<file path="src/rtl/axis_pkg.sv">
`default_nettype none
// +--------------------------------------------------------------------+
// | Module   : axis_pkg                                                |
// | Purpose  : Shared constants for the stream read/write engines and |
// |            their command front-ends: FSM state indices and the     |
// |            default config-bus register map.                        |
// | Revision : 1.0  initial release                                    |
// +--------------------------------------------------------------------+
package axis_pkg;

  // Bit positions of the one-hot command-serialiser states
  localparam int unsigned ST_IDLE  = 0;
  localparam int unsigned ST_SEL   = 1;
  localparam int unsigned ST_ADR   = 2;
  localparam int unsigned ST_LEN   = 3;
  localparam int unsigned ST_COUNT = 4;

  // Default config-bus register map shared by the read and write engines
  localparam logic [4:0] CFG_SEL_REG  = 5'd23;
  localparam logic [4:0] CFG_DATA_REG = 5'd24;

  // One-hot encoding of the serialiser states
  typedef enum logic [ST_COUNT-1:0] {
    S_IDLE = 4'(1 << ST_IDLE),
    S_SEL  = 4'(1 << ST_SEL),
    S_ADR  = 4'(1 << ST_ADR),
    S_LEN  = 4'(1 << ST_LEN)
  } cmd_state_t;

endpackage
`default_nettype wire

</file>
<file path="src/rtl/axis_cmd_fifo.sv">
`default_nettype none
// +--------------------------------------------------------------------+
// | Module   : axis_cmd_fifo                                           |
// | Purpose  : Small synchronous show-ahead FIFO with full/empty flags |
// |            and an occupancy count. Writes to a full FIFO and reads |
// |            from an empty FIFO are ignored.                         |
// | Revision : 1.0  initial release                                    |
// +--------------------------------------------------------------------+
module axis_cmd_fifo #(
  parameter int WIDTH  = 64,
  parameter int AWIDTH = 2
) (
  input  logic              clk,
  input  logic              rst,
  input  logic              i_wr_en,
  input  logic [WIDTH-1:0]  i_wr_data,
  input  logic              i_rd_en,
  output logic [WIDTH-1:0]  o_rd_data,
  output logic              o_full,
  output logic              o_empty,
  output logic [AWIDTH:0]   o_count
);

  localparam int              c_depth      = 1 << AWIDTH;
  localparam logic [AWIDTH:0] c_full_count = (AWIDTH+1)'(c_depth);
  localparam logic [AWIDTH:0] c_count_one  = (AWIDTH+1)'(1);
  localparam logic [AWIDTH-1:0] c_ptr_one  = AWIDTH'(1);

  logic [WIDTH-1:0]  r_mem [c_depth];
  logic [AWIDTH-1:0] r_wr_ptr;
  logic [AWIDTH-1:0] r_rd_ptr;
  logic [AWIDTH:0]   r_count;

  logic w_wr;
  logic w_rd;

  assign o_full    = (r_count == c_full_count);
  assign o_empty   = (r_count == '0);
  assign o_count   = r_count;
  assign o_rd_data = r_mem[r_rd_ptr];

  assign w_wr = i_wr_en & ~o_full;
  assign w_rd = i_rd_en & ~o_empty;

  // Storage array; contents need no reset since the pointers define validity
  always_ff @(posedge clk) begin
    if (w_wr) begin
      r_mem[r_wr_ptr] <= i_wr_data;
    end
  end

  // Pointers and occupancy; a simultaneous write and read leaves the count unchanged
  always_ff @(posedge clk) begin
    if (rst) begin
      r_wr_ptr <= '0;
      r_rd_ptr <= '0;
      r_count  <= '0;
    end else begin
      if (w_wr) begin
        r_wr_ptr <= r_wr_ptr + c_ptr_one;
      end
      if (w_rd) begin
        r_rd_ptr <= r_rd_ptr + c_ptr_one;
      end
      if (w_wr && !w_rd) begin
        r_count <= r_count + c_count_one;
      end else if (w_rd && !w_wr) begin
        r_count <= r_count - c_count_one;
      end
    end
  end

endmodule
`default_nettype wire

</file>
<file path="src/rtl/axis_read_cmd.sv">
`default_nettype none
// +--------------------------------------------------------------------+
// | Module   : axis_read_cmd                                           |
// | Purpose  : Read-command front-end. Queues (address, length)        |
// |            commands, serialises each one onto the config bus as    |
// |            select / address / length beats, and pulses done as the |
// |            engine's output stream consumes each command in order.  |
// | Revision : 1.0  initial release                                    |
// +--------------------------------------------------------------------+
module axis_read_cmd
  import axis_pkg::*;
#(
  parameter int CFG_ID     = 1,
  parameter int CFG_ADDR   = int'(CFG_SEL_REG),
  parameter int CFG_DATA   = int'(CFG_DATA_REG),
  parameter int CFG_AWIDTH = 5,
  parameter int CFG_DWIDTH = 32,
  parameter int CMD_AWIDTH = 2
) (
  input  logic                  clk,
  input  logic                  rst,
  input  logic [CFG_DWIDTH-1:0] cmd_address,
  input  logic [CFG_DWIDTH-1:0] cmd_length,
  input  logic                  cmd_valid,
  output logic                  cmd_ready,
  output logic [CFG_AWIDTH-1:0] cfg_addr,
  output logic [CFG_DWIDTH-1:0] cfg_data,
  output logic                  cfg_valid,
  input  logic                  cfg_ready,
  input  logic                  strm_valid,
  input  logic                  strm_ready,
  output logic                  done,
  output logic                  busy,
  output logic                  err_unexp
);

  localparam int                    c_cmd_w     = 2 * CFG_DWIDTH;
  localparam logic [CMD_AWIDTH:0]   c_len_depth = (CMD_AWIDTH+1)'(1 << CMD_AWIDTH);
  localparam logic [CMD_AWIDTH:0]   c_len_one   = (CMD_AWIDTH+1)'(1);
  localparam logic [CFG_AWIDTH-1:0] c_sel_addr  = CFG_AWIDTH'(CFG_ADDR);
  localparam logic [CFG_AWIDTH-1:0] c_data_addr = CFG_AWIDTH'(CFG_DATA);
  localparam logic [CFG_DWIDTH-1:0] c_id        = CFG_DWIDTH'(CFG_ID);
  localparam logic [CFG_DWIDTH-1:0] c_cnt_one   = CFG_DWIDTH'(1);

  // Command queue
  logic                  w_cmd_wr;
  logic                  w_cmd_rd;
  logic [c_cmd_w-1:0]    w_cmd_head;
  logic                  w_cmd_full;
  logic                  w_cmd_empty;
  logic [CMD_AWIDTH:0]   w_cmd_count;
  logic [CFG_DWIDTH-1:0] w_head_addr;
  logic [CFG_DWIDTH-1:0] w_head_len;
  logic                  w_head_zero;

  // Pending-length queue
  logic                  w_len_push;
  logic                  w_len_pop;
  logic [CFG_DWIDTH-1:0] w_len_head;
  logic                  w_len_full;
  logic                  w_len_empty;
  logic [CMD_AWIDTH:0]   w_len_count;
  logic [CMD_AWIDTH:0]   w_len_after;

  // Serialiser control
  logic                  w_len_accept;
  logic                  w_idle_issue;
  logic                  w_idle_drop;
  logic                  w_chain;

  // Completion tracking
  logic                  w_beat;
  logic [CFG_DWIDTH-1:0] w_cnt_inc;

  cmd_state_t            r_state;
  logic [CFG_DWIDTH-1:0] r_hold_addr;
  logic [CFG_DWIDTH-1:0] r_hold_len;
  logic                  r_cfg_valid;
  logic [CFG_AWIDTH-1:0] r_cfg_addr;
  logic [CFG_DWIDTH-1:0] r_cfg_data;
  logic [CFG_DWIDTH-1:0] r_beat_cnt;
  logic                  r_done;
  logic                  r_err;
  logic                  r_busy;

  // The queue is held closed while rst is asserted so nothing is captured during reset
  assign cmd_ready = ~rst & ~w_cmd_full;
  assign w_cmd_wr  = cmd_valid & cmd_ready;

  assign w_head_addr = w_cmd_head[c_cmd_w-1:CFG_DWIDTH];
  assign w_head_len  = w_cmd_head[CFG_DWIDTH-1:0];
  assign w_head_zero = (w_head_len == '0);

  // Zero-length commands are popped and discarded straight from IDLE
  assign w_len_accept = (r_state == S_LEN) && cfg_ready;
  assign w_idle_drop  = (r_state == S_IDLE) && !w_cmd_empty && w_head_zero;
  assign w_idle_issue = (r_state == S_IDLE) && !w_cmd_empty && !w_head_zero && !w_len_full;

  // Occupancy of the length queue once this cycle's push and pop have both landed
  assign w_len_after = w_len_count + c_len_one - {{CMD_AWIDTH{1'b0}}, w_len_pop};
  assign w_chain     = w_len_accept && !w_cmd_empty && !w_head_zero && (w_len_after < c_len_depth);
  assign w_cmd_rd    = w_idle_drop | w_idle_issue | w_chain;
  assign w_len_push  = w_len_accept;

  assign w_beat    = strm_valid & strm_ready;
  assign w_cnt_inc = r_beat_cnt + c_cnt_one;
  assign w_len_pop = w_beat && !w_len_empty && (w_cnt_inc == w_len_head);

  assign cfg_valid = r_cfg_valid;
  assign cfg_addr  = r_cfg_addr;
  assign cfg_data  = r_cfg_data;
  assign done      = r_done;
  assign busy      = r_busy;
  assign err_unexp = r_err;

  axis_cmd_fifo #(
    .WIDTH  (c_cmd_w),
    .AWIDTH (CMD_AWIDTH)
  ) u_cmd_q (
    .clk       (clk),
    .rst       (rst),
    .i_wr_en   (w_cmd_wr),
    .i_wr_data ({cmd_address, cmd_length}),
    .i_rd_en   (w_cmd_rd),
    .o_rd_data (w_cmd_head),
    .o_full    (w_cmd_full),
    .o_empty   (w_cmd_empty),
    .o_count   (w_cmd_count)
  );

  axis_cmd_fifo #(
    .WIDTH  (CFG_DWIDTH),
    .AWIDTH (CMD_AWIDTH)
  ) u_len_q (
    .clk       (clk),
    .rst       (rst),
    .i_wr_en   (w_len_push),
    .i_wr_data (r_hold_len),
    .i_rd_en   (w_len_pop),
    .o_rd_data (w_len_head),
    .o_full    (w_len_full),
    .o_empty   (w_len_empty),
    .o_count   (w_len_count)
  );

  // Config serialiser: load a command, then walk SEL -> ADR -> LEN with registered bus outputs
  always_ff @(posedge clk) begin
    if (rst) begin
      r_state     <= S_IDLE;
      r_cfg_valid <= 1'b0;
      r_cfg_addr  <= '0;
      r_cfg_data  <= '0;
      r_hold_addr <= '0;
      r_hold_len  <= '0;
    end else begin
      unique case (r_state)
        S_IDLE: begin
          if (w_idle_issue) begin
            r_hold_addr <= w_head_addr;
            r_hold_len  <= w_head_len;
            r_state     <= S_SEL;
            r_cfg_valid <= 1'b1;
            r_cfg_addr  <= c_sel_addr;
            r_cfg_data  <= c_id;
          end
        end
        S_SEL: begin
          if (cfg_ready) begin
            r_state    <= S_ADR;
            r_cfg_addr <= c_data_addr;
            r_cfg_data <= r_hold_addr;
          end
        end
        S_ADR: begin
          if (cfg_ready) begin
            r_state    <= S_LEN;
            r_cfg_data <= r_hold_len;
          end
        end
        S_LEN: begin
          if (cfg_ready) begin
            if (w_chain) begin
              // Next command goes straight out with no idle cycle on the bus
              r_hold_addr <= w_head_addr;
              r_hold_len  <= w_head_len;
              r_state     <= S_SEL;
              r_cfg_addr  <= c_sel_addr;
              r_cfg_data  <= c_id;
            end else begin
              r_state     <= S_IDLE;
              r_cfg_valid <= 1'b0;
            end
          end
        end
        default: begin
          r_state     <= S_IDLE;
          r_cfg_valid <= 1'b0;
        end
      endcase
    end
  end

  // Count consumed stream words against the oldest pending length; flag orphan beats
  always_ff @(posedge clk) begin
    if (rst) begin
      r_beat_cnt <= '0;
      r_done     <= 1'b0;
      r_err      <= 1'b0;
    end else begin
      r_done <= w_len_pop;
      if (w_beat) begin
        if (w_len_empty) begin
          r_err <= 1'b1;
        end else if (w_len_pop) begin
          r_beat_cnt <= '0;
        end else begin
          r_beat_cnt <= w_cnt_inc;
        end
      end
    end
  end

  // Activity flag covering queued commands, an in-flight sequence and pending lengths
  always_ff @(posedge clk) begin
    if (rst) begin
      r_busy <= 1'b0;
    end else begin
      r_busy <= (w_cmd_count != '0) || (r_state != S_IDLE) || !w_len_empty;
    end
  end

endmodule
`default_nettype wire

</file>
<file path="config.mk">
export PLATFORM = ihp-sg13g2
export DESIGN_NAME = axis_read_cmd
export DESIGN_NICKNAME = d
export VERILOG_FILES = /design/src/rtl/axis_pkg.sv /design/src/rtl/axis_cmd_fifo.sv /design/src/rtl/axis_read_cmd.sv
export SDC_FILE = /design/constraint.sdc
export NUM_CORES = 1
export LEC_CHECK = 0
export BUFFER_PORTS_ARGS = -buffer_cell sg13g2_buf_4
export CORE_MARGIN = 24
export CORE_UTILIZATION = 50
export DETAILED_ROUTE_END_ITERATION = 7
export GPL_ROUTABILITY_DRIVEN = 1
export GPL_TIMING_DRIVEN = 0
export PLACE_DENSITY = 0.69
export SLEW_MARGIN = 0
export SYNTH_ARGS = -nofsm -noshare
export SYNTH_HDL_FRONTEND = slang
export SYNTH_SLANG_ARGS = --single-unit
</file>
<file path="constraint.sdc">
create_clock -name clk -period 5.05 [get_ports clk]
set_input_delay 1.01 -clock clk [delete_from_list [all_inputs] [get_ports clk]]
set_output_delay 1.01 -clock clk [all_outputs]
set_load 0.05 [all_outputs]
</file>
==> flow_summary.ini, run 1 <==
[pwr]
ir_worst_vdd_mv = 7.42
p_total_mw = 13.9
p_per_area_nw_per_um2 = 231
p_leak_nw = 2760

[global_route]
grt_pass1_vias = 19393
antenna_found_initial = 0
overflow = 0
grt_util_all_layers = 0.100
grt_max_degree = 17
grt_pass1_wl_mm = 151

[drt]
drt_iter0_markers = 1038
wire_per_inst_um = 33.3
routed_wirelength_mm = 102
ant_nets = 0
num_vias = 18589
drc = 0
dr.pass1.iters = 5
vias_per_cell = 6.06

[critical_path]
critPathCaptureType = flip-flop
crit_slowest_cell = buf_1
path_max_fanout = 8
critPathTopFamily = buffers and inverters
r2r_cells = 19
criticalPathCategory = flip-flop to flip-flop
worst_ep_arrival_time_ps = 4650
cp.required_ps = 5270
start_kind = flip-flop
critical-path-max-stage-delay_ps = 390
path_cells = buf_4, buf_1, buf_8, buf_1, buf_4, buf_1, mux4_1, xnor2_1, xnor2_1, or4_1, nor4_2, buf_4, buf_1, nor2_1, buf_4, buf_4, buf_1, a22oi_1, nor2_1
rrSetupSlack_ps = 610
worst-path-buf-inv = 11
reg2reg_to = r_beat_cnt[4]

[yosys]
yosysUniqueCellTypes = 36
yosys_warnings = 1
avgSynthCellArea_um2 = 22.6
syn-cell-area_um2 = 49300
yosysTopAreaCellShare = 0.537
ys_top_cells_by_area = dfrbpq_1, mux2_1, mux4_1
synth_top_area_cell = dfrbpq_1
syn_inst = 2183
ys_ff_latch = 541
seq_area_frac_synth = 0.537

[floorplan]
io_pins = 112
start_util = 0.507
die_width_um = 362
die-height_um = 362
die-area_um2 = 131000
core_area_um2 = 97300
num_rows = 82
nWellTaps = 0

[place]
placed_area_um2 = 55800
dp.cells = 2967
dp_hpwl_mm = 80.9
place_congestion = 0.510
portBuffers = 109
place_ws_ps = 607

[clocking]
ctsResizeCount = 0
htreeDepth = 4
root_buffer = buf_16
cts.sinks = 541
holdBufCountCts = 0
cts_buffers = 85
clock_latency_ps = 340
cts_setup_buffers = 0
cts_buffer_depth = 3
cts_tree = done
cts.clk_slew.worst_paths_ps = 20

[timing]
setup_tns_ps = 0
whs_ps = 290
setup_ws_ps = 613
clock_skew_ps = 17.6
min_period_ps = 4440
fmax_ghz = 0.225
drv_fanout = 1
rsz0062_at_grt = no
relSlewSlack = 0.806
hold_viol = 0
worst_pin_slew_ps = 488
setup-violations-final = 0
slew_violations = 0
finalCritPeriodShare = 0.879

[final_layout]
stdcell_count = 3065
drive_gt1_frac = 0.0923
fillCellCount = 4586
mostFrequentLayoutCells = dfrbpq_1, tiehi, mux2_1, buf_1, buf_4
final_util = 0.619
syn_to_final_growth_pct = 22.1
nets = 3124
fin_area_um2 = 60200
antenna_cells = 0

[flow_run]
cap_violations = 0

[hold_path]
hold_start = cfg_addr[3]
hold_path_depth = 2
min_to = cfg_addr[3]
hold_path.class = flip-flop to flip-flop

[status]
violations = max-fanout violations
status = complete, but fails checks
## cell families after synthesis
group	Yosys count	synth area share
AND/OR/NAND/NOR	554	0.104
AO/OA/AOI/OAI	170	0.0347
other	1	0.000147
buffers and inverters	281	0.0545
flip-flops	541	0.537
multiplexers	594	0.257
XOR/XNOR	42	0.0124
## final cells by class
cell class	count	area (um^2)	area share
sequential	541	26500	0.440
multi-input combinational	1360	20100	0.334
clock buffer	98	4420	0.0734
tie	541	3930	0.0652
timing repair buffer	244	2560	0.0425
buffer	245	2490	0.0414
inverter	36	196	0.00325
## state kept, by name, indices dropped and copies added (netlist names), named ones only
register / count
u_cmd_q.r_wr_ptr: 2
u_cmd_q.r_rd_ptr: 2
u_cmd_q.r_mem: 256
done: 1
cfg_data: 32
cfg_valid: 1
u_len_q.r_wr_ptr: 2
u_len_q.r_mem: 128
u_cmd_q.o_count: 3
r_state: 4
err_unexp: 1
cfg_addr: 3
u_len_q.o_count: 3
r_hold_len: 32
r_hold_addr: 32
r_beat_cnt: 32
u_len_q.r_rd_ptr: 2
busy: 1
## layer usage
metal / GRT usage / routed length, um / part of all wire
Metal4: 0.00357 / 3520 / 0.034
Metal2: 0.243 / 52700 / 0.52
Metal5: 0 / 92 / 0.00090
Metal3: 0.163 / 45700 / 0.45
## worst max path at each step
| stage | startpoint | endpoint | depth (start not counted) |
|---|---|---|---|
| 3_5_place_dp | flip-flop | r_beat_cnt[4] | 19 |
| 4_1_cts | flip-flop | r_beat_cnt[4] | 19 |
| 3_3_place_gp | strm_ready | r_hold_len[28] | 14 |
| 6_report | flip-flop | r_beat_cnt[4] | 19 |
| 5_1_grt | flip-flop | r_beat_cnt[3] | 19 |
| 2_1_floorplan | strm_ready | r_hold_addr[10] | 13 |
## synthesized netlist by cell type
master / count
a21o_2: 1
a221oi_1: 7
or4_1: 9
buf_8: 21
nand2_1: 52
nor2_1: 92
inv_1: 36
buf_4: 26
buf_2: 16
dfrbpq_1: 541
nor2b_1: 108
nand3b_1: 10
a21o_1: 9
nand4_1: 39
a22oi_1: 45
mux4_1: 94
or3_1: 9
xnor2_1: 37
a21oi_2: 2
tiehi: 1
and4_1: 9
and3_1: 11
nor3_2: 1
a21oi_1: 60
o21ai_1: 46
buf_16: 4
nand2b_1: 14
mux2_1: 500
xor2_1: 5
nor4_2: 5
nor4_1: 20
buf_1: 178
nand3_1: 48
or2_1: 11
nor3_1: 32
and2_1: 84
## worst reg2reg max path: cells and delay by family (launching register included)
| kind | cells | stage delay (ps) |
|---|---|---|
| AOI/OAI and AO/OA | 1 | 150 |
| DFF | 1 | 170 |
| and+or+nand+nor | 4 | 720 |
| buffers and inverters | 11 | 2600 |
| muxes | 1 | 350 |
| xor gates and xnor gates | 2 | 320 |
## power breakdown
part	internal [mW]	switching, mW
Sequential	6.84	0.236
Clock	2.80	1.33
Combinational	1.50	1.18
Total	11.1	2.74
Note: power is estimated with default switching activity, not from simulation.
==> run 2: changes to the inputs <==
--- a/config.mk
+++ b/config.mk
@@ -6,6 +6,7 @@
 export NUM_CORES = 1
 export LEC_CHECK = 0
 export BUFFER_PORTS_ARGS = -buffer_cell sg13g2_buf_4
+export CORE_ASPECT_RATIO = 1.4
 export CORE_MARGIN = 24
 export CORE_UTILIZATION = 50
 export DETAILED_ROUTE_END_ITERATION = 7
==> flow_summary.ini, run 2 (same netlist as run 1, synthesis figures left out) <==
[global_route]
grt_pass1_wl_mm = 154
grt_util_all_layers = 0.103
grt_pass1_vias = 19502
grt_max_degree = 17
overflow = 0
antenna_found_initial = 0

[timing]
hold_viol = 0
fmax_ghz = 0.214
worst_pin_slew_ps = 516
min_period_ps = 4670
relSlewSlack = 0.794
slew_violations = 0
rsz0062_at_grt = no
finalCritPeriodShare = 0.925
clock_skew_ps = 10.2
drv_fanout = 2
whs_ps = 294
setup-violations-final = 0
setup_tns_ps = 0

[critical_path]
path_cells = buf_4, buf_1, buf_8, buf_1, buf_4, buf_1, mux4_1, xnor2_1, xnor2_1, or4_1, nor4_2, buf_4, buf_1, nor2_1, buf_4, buf_4, buf_1, a22oi_1, nor2_1
crit_slowest_cell = buf_1
reg2reg_to = r_beat_cnt[7]
start_kind = flip-flop
path_max_fanout = 8
rrSetupSlack_ps = 380
critical-path-max-stage-delay_ps = 410
r2r_cells = 19
crit_end = r_beat_cnt[7]
cp.required_ps = 5250
criticalPathCategory = flip-flop to flip-flop
worst_ep_arrival_time_ps = 4870
critPathCaptureType = flip-flop

[hold_path]
hold_start = err_unexp
hold_path.class = flip-flop to flip-flop

[floorplan]
die_width_um = 313
nWellTaps = 0
io_pins = 112
core_area_um2 = 97300
die-area_um2 = 132000
start_util = 0.507
die-height_um = 420
num_rows = 97

[final_layout]
nets = 3124
largest_registers = u_cmd_q.r_mem x256, u_len_q.r_mem x128
final_util = 0.619
mostFrequentLayoutCells = dfrbpq_1, tiehi, mux2_1, buf_1, buf_4
top_register = u_cmd_q.r_mem
largest_reg_flops = 256
drive_gt1_frac = 0.0923
syn_to_final_growth_pct = 22.1
fin_area_um2 = 60200

[clocking]
root_buffer = buf_16
clock_latency_ps = 330
cts_tree = done
ctsResizeCount = 0
cts_setup_buffers = 0
cts.sinks = 541
cts_buffer_depth = 3
cts_buffers = 85
holdBufCountCts = 0
htreeDepth = 4
cts.clk_slew.worst_paths_ps = 20

[drt]
drt_iter0_markers = 1287
num_vias = 18973
dr.pass1.iters = 5
drc = 0
vias_per_cell = 6.19
ant_nets = 0
wire_per_inst_um = 34.0
routed_wirelength_mm = 104

[pwr]
ir_worst_vdd_mv = 2.26
p_per_area_nw_per_um2 = 231
p_leak_nw = 2750
p_total_mw = 13.9

[place]
placed_area_um2 = 55800
place_congestion = 0.524
portBuffers = 109
dp_hpwl_mm = 82.5

[status]
violations = max-fanout violations
status = complete, but fails checks

[flow_run]
cap_violations = 0
-- run 2: critical path, delay by kind of cell (launching register included) --
family | cells | cell delay, ps
buffers and inverters | 11 | 2770
and+or+nand+nor | 4 | 750
muxes | 1 | 370
xor gates and xnor gates | 2 | 340
DFF | 1 | 170
AOI/OAI and AO/OA | 1 | 130
-- run 2: worst min-delay path by stage --
stage                          end  cells past startpoint
6_report                 err_unexp                      2
3_3_place_gp           cfg_addr[4]                      2
2_1_floorplan  u_len_q.r_mem[3][0]                      2
3_5_place_dp           cfg_addr[4]                      2
4_1_cts                  err_unexp                      2
5_1_grt        u_len_q.r_mem[3][0]                      2
-- run 2: per-layer routing --
layer	vias up	track usage	wire (um)
Metal1	9526	-	-
Metal2	8785	0.269	56100
Metal3	648	0.143	40500
Metal4	14	0.0150	7710
Metal5	-	0	14
-- run 2: report_power, final --
group / total [mW] / internal [mW] / switching [mW]
logic: 2.68 / 1.50 / 1.19
registers: 7.07 / 6.84 / 0.231
clock network: 4.15 / 2.80 / 1.34
total: 13.9 / 11.1 / 2.76
-- run 2: layout make-up --
class	count	area (um^2)
multi-input cells	1360	20100
clock buffers	98	4420
tie cells	541	3930
fillers	4665	37100
diodes	1	5.44
inverters	36	196
flip-flops and latches	541	26500
plain buffers	245	2490
repair buffers	244	2560
-- run 2: through the flow --
step           worst slack [ps]  std cells
6_report                    379       3066
5_1_grt                     142       3065
4_1_cts                     393       3065
3_5_place_dp                401       2967
3_3_place_gp               1680       2832
2_1_floorplan              2460       2723
